**config.mk**
```make
export PLATFORM = asap7
export DESIGN_NAME = pixel_scheduler
export DESIGN_NICKNAME = d
export VERILOG_FILES = /design/src/rtl/pixel_scheduler.sv
export SDC_FILE = /design/constraint.sdc
export NUM_CORES = 1
export LEC_CHECK = 0
export ABC_AREA = 0
export BUFFER_PORTS_ARGS = -buffer_cell BUFx2_ASAP7_75t_R
export CORE_ASPECT_RATIO = 1.5
export CORE_MARGIN = 1.5
export CORE_UTILIZATION = 43
export CORNER = TC
export CTS_CLUSTER_SIZE = 8
export DETAILED_ROUTE_END_ITERATION = 7
export PLACE_DENSITY = 0.68
export REMOVE_ABC_BUFFERS = 1
export SLEW_MARGIN = 20
export SYNTH_ARGS = -nofsm -noshare
export SYNTH_HDL_FRONTEND = slang
export SYNTH_SLANG_ARGS = --single-unit
```
**constraint.sdc**
```tcl
# times in ps, capacitances in fF
create_clock -name clk -period 430 [get_ports clk]
set_input_delay 86 -clock clk [delete_from_list [all_inputs] [get_ports clk]]
set_output_delay 86 -clock clk [all_outputs]
set_load 2 [all_outputs]
```
**src/rtl/pixel_scheduler.sv**
```systemverilog
// pixel_scheduler
// Frame sequencer feeding generate_ray. A start pulse launches a raster sweep
// (x fastest) over a PIXEL_W x PIXEL_H frame, one coordinate per accepted
// (stall=0) cycle. After the last pixel the ray pipeline is flushed for
// PIPE_LAT accepted cycles, then frame_done pulses and frame_count advances.
//
// Ports:
//   clk          rising-edge clock
//   rst          synchronous active-high reset
//   start        begin a frame (only honoured in IDLE)
//   abort        cancel the current frame, return to IDLE
//   stall        downstream stall; freezes all progress in SCAN/DRAIN
//   pixel_x/y    current coordinate (0 when not valid)
//   pixel_valid  coordinate carries a real pixel
//   busy         high in SCAN and DRAIN
//   frame_done   one-cycle pulse after the last drain step
//   frame_count  completed frames, wraps at 16 bits
//
// state | meaning
// IDLE  | waiting for start, outputs parked at 0
// SCAN  | presenting pixel coordinates in raster order
// DRAIN | flushing the downstream pipeline after the last pixel
module pixel_scheduler #(
  parameter int PIXEL_W  = 800,
  parameter int PIXEL_H  = 600,
  parameter int COORD_W  = 10,
  parameter int PIPE_LAT = 4
) (
  input  logic               clk,
  input  logic               rst,
  input  logic               start,
  input  logic               abort,
  input  logic               stall,
  output logic [COORD_W-1:0] pixel_x,
  output logic [COORD_W-1:0] pixel_y,
  output logic               pixel_valid,
  output logic               busy,
  output logic               frame_done,
  output logic [15:0]        frame_count
);

  localparam int CNT_W = (PIPE_LAT > 1) ? $clog2(PIPE_LAT) : 1;
  localparam logic [COORD_W-1:0] X_LAST   = COORD_W'(PIXEL_W - 1);
  localparam logic [COORD_W-1:0] Y_LAST   = COORD_W'(PIXEL_H - 1);
  localparam logic [CNT_W-1:0]   CNT_INIT = CNT_W'(PIPE_LAT - 1);

  typedef enum logic [1:0] {IDLE, SCAN, DRAIN} state_t;

  state_t             state, state_nx;
  logic [CNT_W-1:0]   drain_cnt, drain_cnt_nx;
  logic [COORD_W-1:0] x_nx, y_nx;
  logic               valid_nx, done_nx;
  logic [15:0]        count_nx;

  always_ff @(posedge clk) begin
    if (rst) begin
      state       <= IDLE;
      drain_cnt   <= '0;
      pixel_x     <= '0;
      pixel_y     <= '0;
      pixel_valid <= 1'b0;
      busy        <= 1'b0;
      frame_done  <= 1'b0;
      frame_count <= '0;
    end else begin
      state       <= state_nx;
      drain_cnt   <= drain_cnt_nx;
      pixel_x     <= x_nx;
      pixel_y     <= y_nx;
      pixel_valid <= valid_nx;
      // busy is registered from the next state so it stays a pure flop output
      busy        <= (state_nx != IDLE);
      frame_done  <= done_nx;
      frame_count <= count_nx;
    end
  end

  always_comb begin
    state_nx     = state;
    drain_cnt_nx = drain_cnt;
    x_nx         = pixel_x;
    y_nx         = pixel_y;
    valid_nx     = pixel_valid;
    done_nx      = 1'b0;
    count_nx     = frame_count;

    case (state)
      IDLE: begin
        x_nx     = '0;
        y_nx     = '0;
        valid_nx = 1'b0;
        if (start && !abort) begin
          state_nx = SCAN;
          valid_nx = 1'b1;
        end
      end

      SCAN: begin
        if (abort) begin
          state_nx = IDLE;
          x_nx     = '0;
          y_nx     = '0;
          valid_nx = 1'b0;
        end else if (!stall) begin
          if (pixel_x == X_LAST) begin
            x_nx = '0;
            if (pixel_y == Y_LAST) begin
              state_nx     = DRAIN;
              y_nx         = '0;
              valid_nx     = 1'b0;
              drain_cnt_nx = CNT_INIT;
            end else begin
              y_nx = pixel_y + 1'b1;
            end
          end else begin
            x_nx = pixel_x + 1'b1;
          end
        end
      end

      DRAIN: begin
        if (abort) begin
          state_nx = IDLE;
          x_nx     = '0;
          y_nx     = '0;
          valid_nx = 1'b0;
        end else if (!stall) begin
          // counter starts at PIPE_LAT-1, so the terminal step is the PIPE_LAT-th
          if (drain_cnt == '0) begin
            state_nx = IDLE;
            done_nx  = 1'b1;
            count_nx = frame_count + 1'b1;
          end else begin
            drain_cnt_nx = drain_cnt - 1'b1;
          end
        end
      end

      default: begin
        state_nx = IDLE;
        x_nx     = '0;
        y_nx     = '0;
        valid_nx = 1'b0;
      end
    endcase
  end

endmodule

```
**asap7_excerpts/config.mk**
```make
# Some lines of asap7/config.mk
# The design's config.mk overrides what is set with ?=.
export DONT_USE_CELLS          = *x1p*_ASAP7* *xp*_ASAP7*
export DONT_USE_CELLS          += SDF* ICG*
export PLACE_DENSITY ?= 0.60
export MIN_ROUTING_LAYER       ?= M2
export MIN_CLK_ROUTING_LAYER   ?= M4
export MAX_ROUTING_LAYER       ?= M7
```
**asap7_excerpts/tech.lef**
```lef
# Some lines of asap7/lef/asap7_tech_1x_201209.lef
LAYER M1
  TYPE ROUTING ;
  DIRECTION VERTICAL ;
  PITCH 0.036 ;
  WIDTH 0.018 ;
END M1
LAYER M2
  TYPE ROUTING ;
  DIRECTION HORIZONTAL ;
  WIDTH 0.018 ;
  PITCH 0.045 0.036 ;
END M2
LAYER M3
  TYPE ROUTING ;
  DIRECTION VERTICAL ;
  PITCH 0.036 ;
  WIDTH 0.018 ;
END M3
LAYER M4
  TYPE ROUTING ;
  DIRECTION HORIZONTAL ;
  PITCH 0.048 ;
  WIDTH 0.024 ;
END M4
LAYER M5
  TYPE ROUTING ;
  DIRECTION VERTICAL ;
  PITCH 0.048 ;
  WIDTH 0.024 ;
END M5
LAYER M6
  TYPE ROUTING ;
  DIRECTION HORIZONTAL ;
  PITCH 0.064 ;
  WIDTH 0.032 ;
END M6
LAYER M7
  TYPE ROUTING ;
  DIRECTION VERTICAL ;
  PITCH 0.064 ;
  WIDTH 0.032 ;
  TYPE ROUTING ;
  DIRECTION VERTICAL ;
END M7
# Some lines of asap7/lef/asap7sc7p5t_28_R_1x_220121a.lef
SITE asap7sc7p5t
  CLASS CORE ;
  SIZE 0.054 BY 0.270 ;
END asap7sc7p5t
```
**asap7_excerpts/setRC.tcl**
```tcl
# Some lines of asap7/setRC.tcl
# Resistance in kohm and capacitance in fF, per um of wire. Final timing uses extracted values instead.
set_layer_rc -layer M2 -resistance 4.62311E-02 -capacitance 1.84542E-01
set_layer_rc -layer M3 -resistance 3.63251E-02 -capacitance 1.53955E-01
set_layer_rc -layer M4 -resistance 2.03083E-02 -capacitance 1.89434E-01
set_layer_rc -layer M5 -resistance 1.93005E-02 -capacitance 1.71593E-01
set_layer_rc -layer M6 -resistance 1.18619E-02 -capacitance 1.76146E-01
set_layer_rc -layer M7 -resistance 1.25311E-02 -capacitance 1.47030E-01
set_wire_rc -signal -resistance 3.23151E-02 -capacitance 1.73323E-01
set_wire_rc -clock -resistance 5.13971E-02 -capacitance 1.44549E-01
```
**asap7_excerpts/cells.lib**
```liberty
/* Parts of the Liberty data used for synthesis and timing (excerpt, values as in the source). It
   holds, for a selection of cell families, the type with the most instances after synthesis of run
   1. Some cells of the worst setup path after synthesis of run 1 are included. Delay tables are
   given for some arcs of that path, cut to the rows and columns near its slews and loads. The other
   tables are samples, cut to their first index points. Units and nominal conditions, the same in
   each file, are given once. Everything else is left out. */
/* asap7/lib/NLDM/asap7sc7p5t_INVBUF_RVT_TT_nldm_220122.lib.gz */
library (asap7sc7p5t_INVBUF_RVT_TT_nldm_211120) {
  delay_model : table_lookup;
  capacitive_load_unit (1,ff);
  leakage_power_unit : "1pW";
  time_unit : "1ps";
  voltage_unit : "1V";
  nom_temperature : 25;
  nom_voltage : 0.7;
  operating_conditions (PVT_0P7V_25C) {
    process : 1;
    temperature : 25;
    voltage : 0.7;
  }
  lu_table_template (delay_template_7x7_x1) {
    variable_1 : input_net_transition;
    variable_2 : total_output_net_capacitance;
  }
  cell (BUFx2_ASAP7_75t_R) {
    area : 0.0729;
    pin (Y) {
      direction : output;
      function : "A";
      timing () {
        related_pin : "A";
        timing_sense : positive_unate;
        timing_type : combinational;
        cell_rise (delay_template_7x7_x1) {
          index_1 ("5, 10, 20");
          index_2 ("5.76, 11.52, 23.04");
          values ( \
            "26.5415, 38.1179, 60.9729", \
            "28.3809, 39.8884, 62.7182", \
            "31.5351, 43.0399, 65.9169" \
          );
        }
      }
    }
    pin (A) {
      direction : input;
      capacitance : 0.534279;
    }
  }
  cell (INVx1_ASAP7_75t_R) {
    area : 0.04374;
    leakage_power () {
      value : 51.1588;
    }
    pin (Y) {
      direction : output;
      function : "!A";
      timing () {
        related_pin : "A";
        timing_sense : negative_unate;
        timing_type : combinational;
        cell_rise (delay_template_7x7_x1) {
          index_1 ("5, 10");
          index_2 ("2.88, 5.76");
          values ( \
            "15.5755, 26.9756", \
            "17.3129, 28.738" \
          );
        }
      }
    }
    pin (A) {
      direction : input;
      capacitance : 0.619928;
    }
  }
}
/* asap7/lib/NLDM/asap7sc7p5t_OA_RVT_TT_nldm_211120.lib.gz */
library (asap7sc7p5t_OA_RVT_TT_nldm_211120) {
  lu_table_template (delay_template_7x7_x1) {
    variable_1 : input_net_transition;
    variable_2 : total_output_net_capacitance;
  }
  cell (OA21x2_ASAP7_75t_R) {
    area : 0.10206;
    pin (Y) {
      direction : output;
      function : "(A1 * B) + (A2 * B)";
      timing () {
        related_pin : "A1";
        timing_sense : positive_unate;
        timing_type : combinational;
        cell_rise (delay_template_7x7_x1) {
          index_1 ("10, 20, 40");
          index_2 ("2.88, 5.76, 11.52");
          values ( \
            "26.2269, 32.6024, 44.4034", \
            "29.4723, 35.859, 47.6353", \
            "35.1185, 41.488, 53.3278" \
          );
        }
      }
    }
    pin (A1) {
      direction : input;
      capacitance : 0.554684;
    }
    pin (A2) {
      direction : input;
      capacitance : 0.584891;
    }
    pin (B) {
      direction : input;
      capacitance : 0.572654;
    }
  }
  cell (OAI21x1_ASAP7_75t_R) {
    area : 0.11664;
    leakage_power () {
      value : 140.085;
    }
    pin (Y) {
      direction : output;
      function : "(!A1 * !A2) + (!B)";
    }
    pin (A1) {
      direction : input;
      capacitance : 1.1124;
    }
    pin (A2) {
      direction : input;
      capacitance : 0.952497;
    }
    pin (B) {
      direction : input;
      capacitance : 1.25069;
    }
  }
}
/* asap7/lib/NLDM/asap7sc7p5t_SEQ_RVT_TT_nldm_220123.lib */
library (asap7sc7p5t_SEQ_RVT_TT_nldm_220123) {
  power_lut_template (passive_power_template_7x1) {
    variable_1 : input_transition_time;
  }
  cell (DFFHQNx1_ASAP7_75t_R) {
    area : 0.2916;
    leakage_power () {
      value : 229.737;
    }
    pin (QN) {
      direction : output;
      function : "IQN";
    }
    pin (CLK) {
      direction : input;
      capacitance : 0.474736;
      internal_power () {
        when : "(!D * !QN)";
        fall_power (passive_power_template_7x1) {
          index_1 ("5, 10, 20");
          values ( \
            "0.573837, 0.570405, 0.564506" \
          );
        }
      }
    }
    pin (D) {
      direction : input;
      capacitance : 0.558822;
    }
    ff (IQN,IQNN) {
      clocked_on : "CLK";
      next_state : "!D";
    }
  }
}
/* asap7/lib/NLDM/asap7sc7p5t_SIMPLE_RVT_TT_nldm_211120.lib.gz */
library (asap7sc7p5t_SIMPLE_RVT_TT_nldm_211120) {
  lu_table_template (delay_template_7x7_x1) {
    variable_1 : input_net_transition;
    variable_2 : total_output_net_capacitance;
  }
  cell (AND3x1_ASAP7_75t_R) {
    area : 0.08748;
    leakage_power () {
      value : 100.76;
    }
    pin (Y) {
      direction : output;
      function : "(A * B * C)";
      timing () {
        related_pin : "C";
        timing_sense : positive_unate;
        timing_type : combinational;
        cell_rise (delay_template_7x7_x1) {
          index_1 ("20, 40, 80");
          index_2 ("1.44, 2.88, 5.76");
          values ( \
            "29.7683, 36.2138, 48.0218", \
            "32.7618, 39.3041, 51.1692", \
            "37.2865, 43.9505, 56.0574" \
          );
        }
      }
    }
    pin (A) {
      direction : input;
      capacitance : 0.589755;
    }
    pin (B) {
      direction : input;
      capacitance : 0.553015;
    }
    pin (C) {
      direction : input;
      capacitance : 0.55229;
    }
  }
  cell (OR2x2_ASAP7_75t_R) {
    area : 0.08748;
    pin (Y) {
      direction : output;
      function : "(A) + (B)";
      timing () {
        related_pin : "A";
        timing_sense : positive_unate;
        timing_type : combinational;
        cell_rise (delay_template_7x7_x1) {
          index_1 ("20, 40, 80");
          index_2 ("1.44, 2.88, 5.76");
          values ( \
            "23.8738, 27.2537, 33.3505", \
            "29.8404, 33.2585, 39.3659", \
            "38.0545, 41.5903, 47.7519" \
          );
        }
      }
    }
    pin (A) {
      direction : input;
      capacitance : 0.506717;
    }
    pin (B) {
      direction : input;
      capacitance : 0.520764;
    }
  }
  cell (OR3x1_ASAP7_75t_R) {
    area : 0.08748;
    leakage_power () {
      value : 98.7865;
    }
    pin (Y) {
      direction : output;
      function : "(A) + (B) + (C)";
    }
    pin (A) {
      direction : input;
      capacitance : 0.591509;
    }
    pin (B) {
      direction : input;
      capacitance : 0.553062;
    }
    pin (C) {
      direction : input;
      capacitance : 0.553348;
    }
  }
}
```
Use of the excerpt's cells after synthesis of run 1
{"cell_type": "DFFHQNx1", "n": 43, "total_area_um2": 12.539}
{"cell_type": "INVx1", "n": 39, "total_area_um2": 1.706}
{"cell_type": "AND3x1", "n": 24, "total_area_um2": 2.100}
{"cell_type": "OR3x1", "n": 18, "total_area_um2": 1.575}
{"cell_type": "OAI21x1", "n": 12, "total_area_um2": 1.400}
{"cell_type": "OR2x2", "n": 9, "total_area_um2": 0.787}
{"cell_type": "OA21x2", "n": 7, "total_area_um2": 0.714}
{"cell_type": "BUFx2", "n": 3, "total_area_um2": 0.219}
{"cell_type": "types not in the excerpt (20)", "n": 82, "total_area_um2": 8.981}
{"cell_type": "total", "n": 237, "total_area_um2": 30.020}

Slew, load and delay along the worst setup path after synthesis of run 1
OpenSTA, ideal clock, no wires.
{"block": "synth_path_start", "path_type": "in2reg", "port_arrival_ps": 86.0}
{"cell_type": "INVx1", "arc": "A->Y", "edges": "fall->rise", "input_slew_ps": 0.0, "load_fF": 3.28, "cell_delay_ps": 15.4, "out_arrival_ps": 101.4}
{"cell_type": "AND3x1", "arc": "C->Y", "edges": "rise->rise", "input_slew_ps": 30.7, "load_fF": 3.83, "cell_delay_ps": 41.8, "out_arrival_ps": 143.2}
{"cell_type": "OR2x2", "arc": "A->Y", "edges": "rise->rise", "input_slew_ps": 39.1, "load_fF": 0.53, "cell_delay_ps": 27.4, "out_arrival_ps": 170.6}
{"cell_type": "BUFx2", "arc": "A->Y", "edges": "rise->rise", "input_slew_ps": 8.3, "load_fF": 6.26, "cell_delay_ps": 28.8, "out_arrival_ps": 199.3}
{"cell_type": "OA21x2", "arc": "A1->Y", "edges": "rise->rise", "input_slew_ps": 31.0, "load_fF": 4.65, "cell_delay_ps": 36.5, "out_arrival_ps": 235.9}
{"cell_type": "AND4x1", "arc": "C->Y", "edges": "rise->rise", "input_slew_ps": 26.0, "load_fF": 0.52, "cell_delay_ps": 31.8, "out_arrival_ps": 267.7}
{"cell_type": "OR2x2", "arc": "B->Y", "edges": "rise->rise", "input_slew_ps": 13.4, "load_fF": 0.56, "cell_delay_ps": 18.6, "out_arrival_ps": 286.3}
{"block": "synth_path_end", "arrival_time_ps": 286.3, "required_ps": 414.1, "setup_slack_ps": 127.8}

==> impl_results.html, run 1 <==
<table>
<tr><th>Metric</th><th>Value</th></tr>
<tr><th colspan="2">Routing</th></tr>
<tr><td>Detailed-router iteration count before antenna repair</td><td>3</td></tr>
<tr><td>Drc violations</td><td>0</td></tr>
<tr><td>Detail Route Antenna Nets</td><td>0</td></tr>
<tr><td>M2 wire length</td><td>approximately 210 um</td></tr>
<tr><td>Wire length on M3</td><td>between 200 and 300 um</td></tr>
<tr><td>Per-cell via count in the routed design</td><td>5.81</td></tr>
<tr><td>Routed WL per cell</td><td>1.52 um</td></tr>
<tr><td>Iter 0 DRT Violations</td><td>24</td></tr>
<tr><td>M4 layer wire length in the routed design</td><td>40 um</td></tr>
<tr><td>Total via count in the routed design</td><td>~2,100</td></tr>
<tr><td>Total detailed-routing wirelength</td><td>about 550 um</td></tr>
<tr><th colspan="2">Placement</th></tr>
<tr><td>HPWL after detailed placement</td><td>432 um</td></tr>
<tr><td>Post-Place Setup Slack</td><td>roughly 110 ps</td></tr>
<tr><td>Port buffer count</td><td>between 40 and 50</td></tr>
<tr><td>Last weighted congestion value of the routability-driven placer</td><td>approximately 0.55</td></tr>
<tr><td>Instance count after placement with tap cells included</td><td>352</td></tr>
<tr><th colspan="2">Power</th></tr>
<tr><td>Switching power</td><td>44.9 uW</td></tr>
<tr><td>Combinational cell fraction of total power</td><td>roughly 3.7%</td></tr>
<tr><td>Portion of total power attributed to the clock network</td><td>just under 40%</td></tr>
<tr><td>Sequential power share</td><td>between 50 and 60%</td></tr>
<tr><td>Switching power share of the total</td><td>21.4%</td></tr>
<tr><td>VDD IR max</td><td>between 1.5 and 2 mV</td></tr>
<tr><td>Leakage power</td><td>35.9 nW</td></tr>
<tr><td>Areal power density over the cells</td><td>5780 nW/um2</td></tr>
<tr><td>Internal Power</td><td>164 uW</td></tr>
<tr><th colspan="2">Timing</th></tr>
<tr><td>Unrepaired setup endpoints after global routing</td><td>no</td></tr>
<tr><td>Fmax</td><td>3.26 GHz</td></tr>
<tr><td>Final Cycle Share</td><td>~70%</td></tr>
<tr><td>Setup TNS</td><td>0 ps</td></tr>
<tr><td>Final number of max-transition violations</td><td>0</td></tr>
<tr><td>Setup clock skew after layout</td><td>6.37 ps</td></tr>
<tr><td>Setup ws final</td><td>124 ps</td></tr>
<tr><td>Slew at the pin closest to its max-slew limit</td><td>64.8 ps</td></tr>
<tr><td>Post-layout minimum cycle time</td><td>306 ps</td></tr>
<tr><td>Hold Violations, Final</td><td>0</td></tr>
<tr><td>Worst max-slew margin expressed relative to the limit</td><td>79.8%</td></tr>
<tr><td>Final count of negative-setup-slack endpoints</td><td>0</td></tr>
<tr><th colspan="2">Clock tree</th></tr>
<tr><td>Quantity of gates resized following cts</td><td>0</td></tr>
<tr><td>TritonCTS clock tree</td><td>done</td></tr>
<tr><td>Maximum level of the CTS H-tree</td><td>2</td></tr>
<tr><td>Setup Fix Bufs, Post-CTS</td><td>0</td></tr>
<tr><td>Clk sinks</td><td>43</td></tr>
<tr><td>Inserted Clock Buffers</td><td>5</td></tr>
<tr><td>Largest buffer count on any clock path</td><td>2</td></tr>
<tr><td>Root buffer cell</td><td>BUFx2</td></tr>
<tr><td>Total of hold buffers inserted after clock tree synthesis</td><td>0</td></tr>
<tr><td>Later-pin clock latency in the skew report</td><td>56 ps</td></tr>
<tr><td>CTS clock-pin slew for the worst setup and hold paths</td><td>around 41 ps</td></tr>
<tr><th colspan="2">Worst setup path</th></tr>
<tr><td>Slack of the worst reg-to-reg path</td><td>124 ps</td></tr>
<tr><td>Critical Path RT</td><td>473 ps</td></tr>
<tr><td>Startpoint of the worst register-to-register path</td><td>pixel_x[8]</td></tr>
<tr><td>Crit path cell chain</td><td>OR2x2 -&gt; OR5x1 -&gt; OR4x2 -&gt; AO21x1 -&gt; OAI21x1 -&gt; OA211x2</td></tr>
<tr><td>Slowest-stage cell, CP</td><td>DFFHQNx1</td></tr>
<tr><td>Arrival time of the worst setup path</td><td>around 350 ps</td></tr>
<tr><td>Crit path max fanout</td><td>7</td></tr>
<tr><td>Crit end category</td><td>flop</td></tr>
<tr><td>Worst reg-to-reg path cell count</td><td>6</td></tr>
<tr><td>Crit start category</td><td>flop</td></tr>
<tr><td>WS Path Type</td><td>reg2reg</td></tr>
<tr><td>CP endpoint</td><td>pixel_y[7]</td></tr>
<tr><td>Maximum cell stage delay along the critical path</td><td>between 70 and 80 ps</td></tr>
<tr><td>Launching element of the worst setup path</td><td>pixel_x[8]</td></tr>
<tr><td>Endpoint of the worst-slack reg-to-reg timing path</td><td>pixel_y[7]</td></tr>
<tr><th colspan="2">Global routing</th></tr>
<tr><td>Congestion Overflow GR</td><td>0</td></tr>
<tr><td>Number of global-route vias before repair</td><td>2,017</td></tr>
<tr><td>Total routing usage reported by global routing</td><td>under 10%</td></tr>
<tr><td>First-pass GRT wire length</td><td>915 um</td></tr>
<tr><td>Largest net degree at the start of global routing</td><td>23</td></tr>
<tr><th colspan="2">Logic synthesis</th></tr>
<tr><td>Sequential-to-total area share from yosys stat</td><td>41.8%</td></tr>
<tr><td>Average cell area after synthesis</td><td>0.127 um2</td></tr>
<tr><td>Cell count after synthesis</td><td>237</td></tr>
<tr><td>Number of synthesized register bits</td><td>43</td></tr>
<tr><td>Synth warn</td><td>1</td></tr>
<tr><td>Netlist area before placement</td><td>about 30 um2</td></tr>
<tr><td>Number of distinct library cell variants in the gate-level netlist after synthesis</td><td>28</td></tr>
<tr><th colspan="2">Die</th></tr>
<tr><td>Y dimension of the die</td><td>~13 um</td></tr>
<tr><td>Site Rows</td><td>37</td></tr>
<tr><td>Total I/O pin count</td><td>between 40 and 50</td></tr>
<tr><td>Floorplan die area</td><td>130 um2</td></tr>
<tr><td>Horizontal extent of the die</td><td>9.82 um</td></tr>
<tr><td>Area inside the core boundary</td><td>between 60 and 70 um2</td></tr>
<tr><td>Initial core utilization</td><td>44.2%</td></tr>
<tr><th colspan="2">Cells and area</th></tr>
<tr><td>Fill cell count</td><td>377</td></tr>
<tr><td>Share of final-layout standard cells stronger than drive strength 1</td><td>38.8%</td></tr>
<tr><td>Layout area overhead</td><td>20.6%</td></tr>
<tr><td>Number of standard cells in the layout, taps in and fillers out</td><td>360</td></tr>
<tr><td>Number of diodes added for antenna fixing</td><td>0</td></tr>
<tr><td>Post-route core utilization</td><td>53.3%</td></tr>
<tr><td>Net total in the final layout</td><td>290</td></tr>
<tr><td>Area of combinational cells with multiple inputs</td><td>15.2 um2</td></tr>
<tr><td>Register cell area after layout</td><td>12.5 um2</td></tr>
<tr><th colspan="2">Min path</th></tr>
<tr><td>Hold WC Path Type</td><td>in2reg</td></tr>
<tr><th colspan="2">Run</th></tr>
<tr><td>Max-capacitance violation count</td><td>0</td></tr>
<tr><th colspan="2">Status</th></tr>
<tr><td>Outcome</td><td>completed</td></tr>
</table>
## how the worst min path moves through the flow
stage                         from              to  cells past startpoint
finish                         rst  frame_count[7]                      2
global route                   rst  frame_count[7]                      2
CTS                            rst  frame_count[7]                      2
detailed placement  frame_count[7]  frame_count[7]                      1
global placement    frame_count[7]  frame_count[7]                      1
floorplan           frame_count[7]  frame_count[7]                      1
## power groups by stage
stage          Sequential (mW)  Combinational (mW)  Clock [mW]
2_1_floorplan            0.124             0.00550           0
3_3_place_gp             0.124             0.00781           0
5_1_grt                  0.118             0.00822      0.0873
4_1_cts                  0.118             0.00785      0.0840
6_report                 0.118             0.00778      0.0834
3_5_place_dp             0.124             0.00782           0
## critical path, delay by kind of cell (launching register included)
family | cells | cell delay [ps]
AND/OR/NAND/NOR | 3 | 141
AO/OA/AOI/OAI | 3 | 82
flip-flops | 1 | 71
## metrics by stage
step / area, um2 / hold slack (ps) / power, mW
floorplan: 29.8 / 58.7 / 0.129
global placement: 35.2 / 62.4 / 0.132
detailed placement: 35.2 / 63.8 / 0.132
CTS: 36.2 / 34.8 / 0.210
global route: 36.2 / 32.9 / 0.214
finish: 36.2 / 35.5 / 0.209
## synth_stat cells, drive strengths merged
cell    count  area (um2)
OAI21      12        1.40
OR2         9       0.787
AND4        3       0.306
AOI21       2       0.233
BUF         3       0.219
NAND3       1       0.160
OR3        19        1.68
AO21        7       0.612
AND3       25        2.20
OA21        7       0.714
OR4         7       0.729
AOI211      2       0.350
AND2       18        1.57
OR5         5       0.598
DFFHQN     43        12.5
NAND2       7       0.612
NOR2        3       0.262
INV        45        2.07
XNOR2      15        2.46
XOR2        1       0.160
OA211       3       0.350
## registers in the layout, summed over array words and instances, names as in the netlist
name and count:
busy 1, pixel_valid 1, drain_cnt 2, pixel_x 10, state 2, pixel_y 10
frame_done 1, frame_count 16
## layout make-up
type,count,area share [%]
multi-input cells,146,41.9
inverters,45,5.72
well taps,74,5.96
clock buffers,8,2.86
repair buffers,44,8.90
flip-flops and latches,43,34.6
## metal layers
metal / GRT usage (%) / share of wire, %
M4: 2.49 / 7.3
M2: 10.7 / 38
M7: 0 / 0
M6: 0 / 0
M5: 2.19 / 4.0
M3: 10.5 / 50
## cell usage in the layout, fill, tap and decap left out, drive strengths merged, types with 5 or more instances in the layout
| cell type | n |
|---|---|
| BUF | 52 |
| INV | 45 |
| DFFHQN | 43 |
| AND3 | 25 |
| OR3 | 19 |
| AND2 | 18 |
| XNOR2 | 15 |
| OAI21 | 12 |
| OR2 | 9 |
| NAND2 | 7 |
| AO21 | 7 |
| OA21 | 7 |
| OR4 | 7 |
| OR5 | 5 |
## cell families (layout without fill, tap and decap cells)
logic type	Yosys count	count (layout)	share of synthesized area, %
buf+inv	48	97	7.63
flops	43	43	41.8
compound gates	33	33	12.2
xor+xnor	16	16	8.74
simple gates	97	97	29.7
No activity file was read; power rests on OpenSTA's default activity.
==> inputs of run 2 (changes only) <==
--- a/config.mk
+++ b/config.mk
@@ -13,7 +13,7 @@
 export CORNER = TC
 export CTS_CLUSTER_SIZE = 8
 export DETAILED_ROUTE_END_ITERATION = 7
-export PLACE_DENSITY = 0.68
+export PLACE_DENSITY = 0.7
 export REMOVE_ABC_BUFFERS = 1
 export SLEW_MARGIN = 20
 export SYNTH_ARGS = -nofsm -noshare
==> constraint.sdc (replaced) <==
# times in ps, capacitances in fF
create_clock -name clk -period 270 [get_ports clk]
set_input_delay 54 -clock clk [delete_from_list [all_inputs] [get_ports clk]]
set_output_delay 54 -clock clk [all_outputs]
set_load 2 [all_outputs]
==> run 2 against run 1 <==
Net effect:
- the run now ends with setup timing unresolved
- routed wire length is 8.2% higher
- sequential power increased by 59%
- worst hold slack worse by 29 ps
- clock power up 22%
- clock skew grew 0.21 ps
- count of clock-buffer cells in the layout did not move
- core utilization up 6.8 points
- register-to-register slack got worse by 130 ps
- fmax increased by 9.6%
- first-iteration DRC count grew 71%
- sequential share of layout area is 3.9 points lower
- die area unchanged
==> impl_results.html, run 2 (synthesis gave the netlist of run 1 again) <==
<table>
<tr><th>Metric</th><th>Value</th></tr>
<tr><th colspan="2">Min path</th></tr>
<tr><td>Hold Path Depth</td><td>2</td></tr>
<tr><td>Hold WC Path Type</td><td>in2reg</td></tr>
<tr><th colspan="2">Run</th></tr>
<tr><td>Max-capacitance violation count</td><td>0</td></tr>
<tr><th colspan="2">Routing</th></tr>
<tr><td>Detailed-router iteration count before antenna repair</td><td>2</td></tr>
<tr><td>Routed WL per cell</td><td>1.43 um</td></tr>
<tr><td>Per-cell via count in the routed design</td><td>between 5 and 6</td></tr>
<tr><td>Drc violations</td><td>0</td></tr>
<tr><td>Detail Route Antenna Nets</td><td>0</td></tr>
<tr><td>Total detailed-routing wirelength</td><td>593 um</td></tr>
<tr><td>Total via count in the routed design</td><td>roughly 2,300</td></tr>
<tr><td>Iter 0 DRT Violations</td><td>slightly above 40</td></tr>
<tr><th colspan="2">Worst setup path</th></tr>
<tr><td>Crit path max fanout</td><td>4</td></tr>
<tr><td>Worst reg-to-reg path cell count</td><td>6</td></tr>
<tr><td>Critical Path RT</td><td>312 ps</td></tr>
<tr><td>Crit path cell chain</td><td>INVx1 -&gt; OR3x1 -&gt; OR3x2 -&gt; OR5x1 -&gt; OAI21x1 -&gt; AND3x2</td></tr>
<tr><td>Slowest-stage cell, CP</td><td>OR5x1</td></tr>
<tr><td>Maximum cell stage delay along the critical path</td><td>approximately 63 ps</td></tr>
<tr><td>Crit end category</td><td>flop</td></tr>
<tr><td>Crit start category</td><td>flop</td></tr>
<tr><td>Arrival time of the worst setup path</td><td>between 300 and 400 ps</td></tr>
<tr><td>WS Path Type</td><td>reg2reg</td></tr>
<tr><th colspan="2">Cells and area</th></tr>
<tr><td>Post-route core utilization</td><td>roughly 60%</td></tr>
<tr><td>Most common cell after layout, fill and taps aside</td><td>BUFx3</td></tr>
<tr><td>Largest registers ranked by flip-flop count</td><td>frame_count (16), pixel_x (10), pixel_y (10)</td></tr>
<tr><td>Max FFs per register</td><td>16</td></tr>
<tr><td>Share of final-layout standard cells stronger than drive strength 1</td><td>around 50%</td></tr>
<tr><td>Most used cells in the layout excluding fill and tap cells</td><td>53 x BUFx3, 50 x BUFx2, 43 x DFFHQNx1</td></tr>
<tr><td>Net total in the final layout</td><td>344</td></tr>
<tr><td>Layout area overhead</td><td>36.1%</td></tr>
<tr><td>Number of diodes added for antenna fixing</td><td>0</td></tr>
<tr><td>Number of standard cells in the layout, taps in and fillers out</td><td>414</td></tr>
<tr><td>Reg with most FFs</td><td>frame_count</td></tr>
<tr><th colspan="2">Die</th></tr>
<tr><td>Floorplan die area</td><td>between 100 and 150 um2</td></tr>
<tr><td>Area inside the core boundary</td><td>68.0 um2</td></tr>
<tr><td>Total I/O pin count</td><td>44</td></tr>
<tr><td>Y dimension of the die</td><td>13.2 um</td></tr>
<tr><td>Initial core utilization</td><td>44.2%</td></tr>
<tr><td>Site Rows</td><td>37</td></tr>
<tr><td>Horizontal extent of the die</td><td>9.82 um</td></tr>
<tr><th colspan="2">Clock tree</th></tr>
<tr><td>Later-pin clock latency in the skew report</td><td>56 ps</td></tr>
<tr><td>Clk sinks</td><td>43</td></tr>
<tr><td>Inserted Clock Buffers</td><td>5</td></tr>
<tr><td>TritonCTS clock tree</td><td>done</td></tr>
<tr><td>Largest buffer count on any clock path</td><td>2</td></tr>
<tr><td>CTS clock-pin slew for the worst setup and hold paths</td><td>41 ps</td></tr>
<tr><td>Root buffer cell</td><td>BUFx2</td></tr>
<tr><td>Maximum level of the CTS H-tree</td><td>2</td></tr>
<tr><th colspan="2">Placement</th></tr>
<tr><td>Last weighted congestion value of the routability-driven placer</td><td>roughly 0.54</td></tr>
<tr><td>Post-Place Setup Slack</td><td>-18.1 ps</td></tr>
<tr><td>Port buffer count</td><td>43</td></tr>
<tr><td>Instance count after placement with tap cells included</td><td>392</td></tr>
<tr><td>HPWL after detailed placement</td><td>474 um</td></tr>
<tr><th colspan="2">Power</th></tr>
<tr><td>Sequential power share</td><td>61.6%</td></tr>
<tr><td>Areal power density over the cells</td><td>7470 nW/um2</td></tr>
<tr><td>VDD IR max</td><td>2.96 mV</td></tr>
<tr><td>Leakage power</td><td>46.7 nW</td></tr>
<tr><td>Switching power</td><td>68.2 uW</td></tr>
<tr><td>Internal Power</td><td>237 uW</td></tr>
<tr><td>Switching power share of the total</td><td>between 20% and 30%</td></tr>
<tr><td>Combinational cell fraction of total power</td><td>about 5%</td></tr>
<tr><td>Portion of total power attributed to the clock network</td><td>33.3%</td></tr>
<tr><th colspan="2">Global routing</th></tr>
<tr><td>First-pass GRT wire length</td><td>993 um</td></tr>
<tr><td>Total routing usage reported by global routing</td><td>approximately 5.7%</td></tr>
<tr><td>Congestion Overflow GR</td><td>0</td></tr>
<tr><td>Largest net degree at the start of global routing</td><td>22</td></tr>
<tr><td>Number of global-route vias before repair</td><td>2,255</td></tr>
<tr><th colspan="2">Timing</th></tr>
<tr><td>Worst max-slew margin expressed relative to the limit</td><td>a little over four fifths</td></tr>
<tr><td>Slew at the pin closest to its max-slew limit</td><td>52.8 ps</td></tr>
<tr><td>Setup ws final</td><td>-9.50 ps</td></tr>
<tr><td>Hold Violations, Final</td><td>0</td></tr>
<tr><td>Setup clock skew after layout</td><td>6.57 ps</td></tr>
<tr><td>Final count of negative-setup-slack endpoints</td><td>10</td></tr>
<tr><td>Final number of max-transition violations</td><td>0</td></tr>
<tr><td>Final Cycle Share</td><td>104%</td></tr>
<tr><td>Fmax</td><td>3.58 GHz</td></tr>
<tr><td>Post-layout minimum cycle time</td><td>approximately 280 ps</td></tr>
<tr><td>Unrepaired setup endpoints after global routing</td><td>yes</td></tr>
<tr><th colspan="2">Status</th></tr>
<tr><td>Failing checks</td><td>setup timing</td></tr>
<tr><td>Outcome</td><td>finished, violations left</td></tr>
</table>
## run 2: changes by cell type in the layout (fill, tap and decap cells not counted), moves of 2 or more
cell / delta
BUFx3: +52
AO21x1: -3
AO21x2: +3
BUFx2: +2
BUFx4f: -2
BUFx6f: +2
## run 2: power by group through the flow
stage | Combinational, mW | Sequential [mW] | Clock, mW
after floorplan | 0.00875 | 0.197 | 0
after global placement | 0.0152 | 0.197 | 0
after detailed placement | 0.0151 | 0.197 | 0
after CTS | 0.0153 | 0.188 | 0.103
after global routing | 0.0161 | 0.188 | 0.108
final | 0.0154 | 0.188 | 0.102
## run 2: per-layer routing
metal  global-route usage (%)  routed length [um]
M6                          0                   0
M2                       10.7                 217
M4                       2.55                  46
M7                          0                   0
M5                       1.84                  21
M3                       12.5                 308
## run 2: area by class of cell
cell class	count	area, um2
inverters	45	2.07
clock buffers	8	0.714
multi-input cells	146	15.3
repair buffers	98	8.06
flip-flops and latches	43	12.5
well taps	74	2.16
fillers	393	27.1
## run 2: through the flow
stage | instance area [um2] | power [mW] | hold slack (ps) | TNS [ps]
after floorplan | 29.8 | 0.206 | 49.7 | -170
after global placement | 38.8 | 0.212 | 63.6 | -77.8
after detailed placement | 38.8 | 0.212 | 64.2 | -113
after CTS | 40.2 | 0.306 | 5.79 | -64.4
after global routing | 40.9 | 0.312 | 4.47 | -192
final | 40.9 | 0.305 | 6.08 | -41.2
## run 2: critical path: cells and delay by family (launching register included)
kind / cells / cell delay, ps
simple gates: 4 / 171
buf+inv: 1 / 14
compound gates: 1 / 18
flops: 1 / 62
## run 2: timing repair
action                                  CTS  global route
hold buffers                              0             0
resized for setup                         3             2
setup buffers                             7             7
pin swaps                                17            16
endpoints found under the setup margin   19            30
## run 2: worst paths after layout
path	start	endpoint	slack (ps)
max	state[0]	frame_count[13]	-9
min	rst	frame_count[7]	6
max reg2reg	state[0]	frame_count[13]	-9
min reg2reg	frame_count[7]	frame_count[7]	63
==> inputs of run 3 (changes only) <==
--- a/config.mk
+++ b/config.mk
@@ -5,7 +5,7 @@
 export SDC_FILE = /design/constraint.sdc
 export NUM_CORES = 1
 export LEC_CHECK = 0
-export ABC_AREA = 0
+export ABC_AREA = 1
 export BUFFER_PORTS_ARGS = -buffer_cell BUFx2_ASAP7_75t_R
 export CORE_ASPECT_RATIO = 1.5
 export CORE_MARGIN = 1.5
@@ -13,7 +13,7 @@
 export CORNER = TC
 export CTS_CLUSTER_SIZE = 8
 export DETAILED_ROUTE_END_ITERATION = 7
-export PLACE_DENSITY = 0.7
+export PLACE_DENSITY = 0.67
 export REMOVE_ABC_BUFFERS = 1
 export SLEW_MARGIN = 20
 export SYNTH_ARGS = -nofsm -noshare
==> run 3 against run 2 <==
Net effect:
- the flow now finishes without violations
- sequential power is essentially flat
- worst setup slack improved by 24 ps
- global-route usage is essentially flat
- core utilization shrank 6.6 points
- routed wire length grew 12%
- synthesized cell count grew 29%
- critical endpoint is now frame_count[5]
- cell count rose by 8.9%
- die area rose by 17%
- register-to-register slack gained 24 ps
- critical path depth is 2 higher
==> impl_results.html, run 3 <==
<table>
<tr><th>Metric</th><th>Value</th></tr>
<tr><th colspan="2">Timing</th></tr>
<tr><td>Setup ws final</td><td>14.7 ps</td></tr>
<tr><td>Final Cycle Share</td><td>94.6%</td></tr>
<tr><td>Fmax</td><td>3.92 GHz</td></tr>
<tr><td>Final count of negative-setup-slack endpoints</td><td>0</td></tr>
<tr><td>Final number of max-transition violations</td><td>0</td></tr>
<tr><td>Setup TNS</td><td>0 ps</td></tr>
<tr><td>Worst max-slew margin expressed relative to the limit</td><td>between 80% and 90%</td></tr>
<tr><td>Setup clock skew after layout</td><td>3.15 ps</td></tr>
<tr><td>Hold Violations, Final</td><td>0</td></tr>
<tr><td>Unrepaired setup endpoints after global routing</td><td>no</td></tr>
<tr><td>Slew at the pin closest to its max-slew limit</td><td>59.6 ps</td></tr>
<tr><td>Post-layout minimum cycle time</td><td>255 ps</td></tr>
<tr><td>Post-route worst hold slack</td><td>25.2 ps</td></tr>
<tr><th colspan="2">Global routing</th></tr>
<tr><td>Congestion Overflow GR</td><td>0</td></tr>
<tr><td>First-pass GRT wire length</td><td>approximately 1100 um</td></tr>
<tr><td>Number of global-route vias before repair</td><td>2,536</td></tr>
<tr><td>Largest net degree at the start of global routing</td><td>14</td></tr>
<tr><td>Total routing usage reported by global routing</td><td>5.68%</td></tr>
<tr><th colspan="2">Routing</th></tr>
<tr><td>Wire length on M3</td><td>343 um</td></tr>
<tr><td>Per-cell via count in the routed design</td><td>5.63</td></tr>
<tr><td>Routed WL per cell</td><td>1.47 um</td></tr>
<tr><td>Total detailed-routing wirelength</td><td>665 um</td></tr>
<tr><td>Total via count in the routed design</td><td>2,541</td></tr>
<tr><td>Drc violations</td><td>0</td></tr>
<tr><td>Iter 0 DRT Violations</td><td>39</td></tr>
<tr><td>M2 wire length</td><td>245 um</td></tr>
<tr><td>Detailed-router iteration count before antenna repair</td><td>2</td></tr>
<tr><td>Detail Route Antenna Nets</td><td>0</td></tr>
<tr><td>M4 layer wire length in the routed design</td><td>51 um</td></tr>
<tr><th colspan="2">Power</th></tr>
<tr><td>Leakage power</td><td>40.7 nW</td></tr>
<tr><td>Portion of total power attributed to the clock network</td><td>34.2%</td></tr>
<tr><td>Sequential power share</td><td>approximately three fifths</td></tr>
<tr><td>Internal Power</td><td>approximately 250 uW</td></tr>
<tr><td>Areal power density over the cells</td><td>7260 nW/um2</td></tr>
<tr><td>Combinational cell fraction of total power</td><td>7.6%</td></tr>
<tr><td>VDD IR max</td><td>approximately 2.5 mV</td></tr>
<tr><td>Switching power</td><td>~77 uW</td></tr>
<tr><td>Switching power share of the total</td><td>about a quarter</td></tr>
<tr><th colspan="2">Logic synthesis</th></tr>
<tr><td>Number of synthesized register bits</td><td>43</td></tr>
<tr><td>Synth warn</td><td>1</td></tr>
<tr><td>Sequential-to-total area share from yosys stat</td><td>33.7%</td></tr>
<tr><td>Xor and xnor fraction of the mapped netlist area</td><td>2.16%</td></tr>
<tr><td>Library cell occupying the most area in the post-synthesis netlist</td><td>DFFHQNx1</td></tr>
<tr><td>Netlist area before placement</td><td>37.2 um2</td></tr>
<tr><td>Most instantiated flip-flop cell in the synthesis netlist</td><td>DFFHQNx1</td></tr>
<tr><td>Number of distinct library cell variants in the gate-level netlist after synthesis</td><td>28</td></tr>
<tr><td>Main combinational cell family by area after synthesis</td><td>simple AND/OR/NAND/NOR gates</td></tr>
<tr><td>Compound-cell area share of the yosys netlist</td><td>16.0%</td></tr>
<tr><td>Share of flip-flops with an asynchronous set or reset after synthesis</td><td>0%</td></tr>
<tr><td>Synth top cells by count</td><td>56 x INVx1, 44 x NAND2x1, 43 x DFFHQNx1</td></tr>
<tr><td>Ranking of synthesized cells by area</td><td>DFFHQNx1 34%, NAND2x1 10%, AOI21x1 7.2%</td></tr>
<tr><td>Cell count after synthesis</td><td>306</td></tr>
<tr><td>Share of Yosys cell area claimed by the top area cell type</td><td>between 30% and 40%</td></tr>
<tr><td>Average cell area after synthesis</td><td>0.122 um2</td></tr>
<tr><td>Most frequently used cell type in the post-synthesis netlist</td><td>INVx1</td></tr>
<tr><td>Post-synthesis simple-gate area fraction</td><td>38.5%</td></tr>
<tr><td>Adder-Cell Fraction of Synth Area</td><td>0%</td></tr>
<tr><th colspan="2">Die</th></tr>
<tr><td>Floorplan die area</td><td>152 um2</td></tr>
<tr><td>Area inside the core boundary</td><td>83.7 um2</td></tr>
<tr><td>Site Rows</td><td>41</td></tr>
<tr><td>Y dimension of the die</td><td>14.4 um</td></tr>
<tr><td>Total I/O pin count</td><td>44</td></tr>
<tr><td>Horizontal extent of the die</td><td>roughly 11 um</td></tr>
<tr><td>Initial core utilization</td><td>about 44%</td></tr>
<tr><th colspan="2">Cells and area</th></tr>
<tr><td>Most common cell after layout, fill and taps aside</td><td>INVx1</td></tr>
<tr><td>Share of final-layout standard cells stronger than drive strength 1</td><td>29.3%</td></tr>
<tr><td>Fill cell count</td><td>468</td></tr>
<tr><td>Net total in the final layout</td><td>373</td></tr>
<tr><td>Reg with most FFs</td><td>frame_count</td></tr>
<tr><td>Layout area overhead</td><td>20.5%</td></tr>
<tr><td>Number of diodes added for antenna fixing</td><td>0</td></tr>
<tr><td>Max FFs per register</td><td>16</td></tr>
<tr><td>Most used cells in the layout excluding fill and tap cells</td><td>56 x INVx1, 44 x BUFx2, 43 x DFFHQNx1</td></tr>
<tr><td>Largest registers ranked by flip-flop count</td><td>frame_count (16), pixel_x (10), pixel_y (10)</td></tr>
<tr><th colspan="2">Worst setup path</th></tr>
<tr><td>Crit end category</td><td>flop</td></tr>
<tr><td>Cell family with most CP delay</td><td>simple AND/OR/NAND/NOR gates</td></tr>
<tr><td>Crit path max fanout</td><td>4</td></tr>
<tr><td>Maximum cell stage delay along the critical path</td><td>69 ps</td></tr>
<tr><td>Critical Path RT</td><td>around 320 ps</td></tr>
<tr><td>Arrival time of the worst setup path</td><td>309 ps</td></tr>
<tr><td>WS Path Type</td><td>reg2reg</td></tr>
<tr><td>Crit start category</td><td>flop</td></tr>
<tr><td>Critical path buffers and inverters</td><td>1</td></tr>
<tr><td>Slowest-stage cell, CP</td><td>DFFHQNx1</td></tr>
<tr><td>Crit path cell chain</td><td>NAND2x2 -&gt; NOR2x2 -&gt; NAND3x2 -&gt; BUFx3 -&gt; NOR2x1 -&gt; NAND2x1 -&gt; OA21x2 -&gt; NOR3x1</td></tr>
<tr><th colspan="2">Clock tree</th></tr>
<tr><td>Inserted Clock Buffers</td><td>5</td></tr>
<tr><td>CTS clock-pin slew for the worst setup and hold paths</td><td>24 ps</td></tr>
<tr><td>Clk sinks</td><td>43</td></tr>
<tr><td>Largest buffer count on any clock path</td><td>2</td></tr>
<tr><td>TritonCTS clock tree</td><td>done</td></tr>
<tr><td>Maximum level of the CTS H-tree</td><td>2</td></tr>
<tr><td>Later-pin clock latency in the skew report</td><td>57 ps</td></tr>
<tr><td>Root buffer cell</td><td>BUFx4</td></tr>
<tr><th colspan="2">Run</th></tr>
<tr><td>Max-capacitance violation count</td><td>0</td></tr>
<tr><th colspan="2">Placement</th></tr>
<tr><td>Post-Place Setup Slack</td><td>-1.64 ps</td></tr>
<tr><td>Port buffer count</td><td>43</td></tr>
<tr><td>HPWL after detailed placement</td><td>547 um</td></tr>
<tr><td>Last weighted congestion value of the routability-driven placer</td><td>0.549</td></tr>
<tr><th colspan="2">Status</th></tr>
<tr><td>Outcome</td><td>completed</td></tr>
<tr><th colspan="2">Min path</th></tr>
<tr><td>Hold WC Path Type</td><td>in2reg</td></tr>
</table>
run 3: changes by cell type in the layout (fill, tap and decap cells not counted), moves of 5 or more:
cell / change
OR4x1: -5
OR2x2: -7
BUFx2: -6
INVx1: +17
NOR2x1: +25
BUFx4: +5
OR3x1: -16
NAND2x1: +35
NOR3x1: +10
AND2x2: -11
XNOR2x2: -11
AOI21x1: +21
NAND3x1: +15
BUFx3: -38
run 3: logic make-up (layout without fill, tap and decap cells):
logic type | Yosys count | in the layout
simple gates | 135 | 135
flops | 43 | 43
xor+xnor | 5 | 5
buf+inv | 71 | 134
compound gates | 52 | 52
run 3: layout make-up:
class / instances / area [um2] / area share (%)
flip-flops and latches: 43 / 12.5 / 28.0
multi-input cells: 192 / 21.2 / 47.3
clock buffers: 8 / 0.816 / 1.82
repair buffers: 61 / 4.88 / 10.9
inverters: 65 / 2.99 / 6.67
well taps: 82 / 2.39 / 5.34
run 3: final timing paths:
path / start / to / slack, ps / depth (start not counted)
worst max-delay path: drain_cnt[0] / frame_count[5] / 15 / 8
worst min register to register: frame_count[10] / frame_count[10] / 52 / 1
worst max register to register: drain_cnt[0] / frame_count[5] / 15 / 8
worst min-delay path: rst / pixel_valid / 25 / 2
run 3: per-layer routing:
metal	global-route usage [%]	up-vias	part of all wire, %
M6	0	0	0
M3	12.3	83	52
M4	2.53	24	7.7
M5	1.99	0	3.6
M2	10.7	1353	37
M7	0	-	0
M1	-	1081	-
run 3: power groups by stage:
stage	Combinational (mW)	Sequential (mW)	Clock, mW
detailed placement	0.0245	0.198	0
floorplan	0.0139	0.198	0
CTS	0.0246	0.189	0.113
finish	0.0246	0.189	0.111
global placement	0.0245	0.198	0
global route	0.0259	0.189	0.119
run 3: worst reg2reg max path, stage delays in order, from the launching register on:
cell,delay [ps]
DFFHQNx1,69
NAND2x2,28
NOR2x2,18
NAND3x2,20
BUFx3,26
NOR2x1,20
NAND2x1,29
OA21x2,31
NOR3x1,11
run 3: per-stage QoR:
| stage | area, um2 | cells | utilization [%] | power [mW] |
|---|---|---|---|---|
| global placement | 43.7 | 441 | 52.2 | 0.222 |
| floorplan | 36.6 | 300 | - | 0.212 |
| CTS | 44.5 | 449 | 53.2 | 0.327 |
| global route | 44.8 | 451 | 53.5 | 0.334 |
| detailed placement | 43.7 | 441 | 52.2 | 0.222 |
| finish | 44.8 | 451 | 53.5 | 0.325 |
run 3: timing repair:
action	CTS	global route
endpoints found under the setup margin	0	20
hold buffers	0	0
resized for setup	0	2
setup buffers	0	2
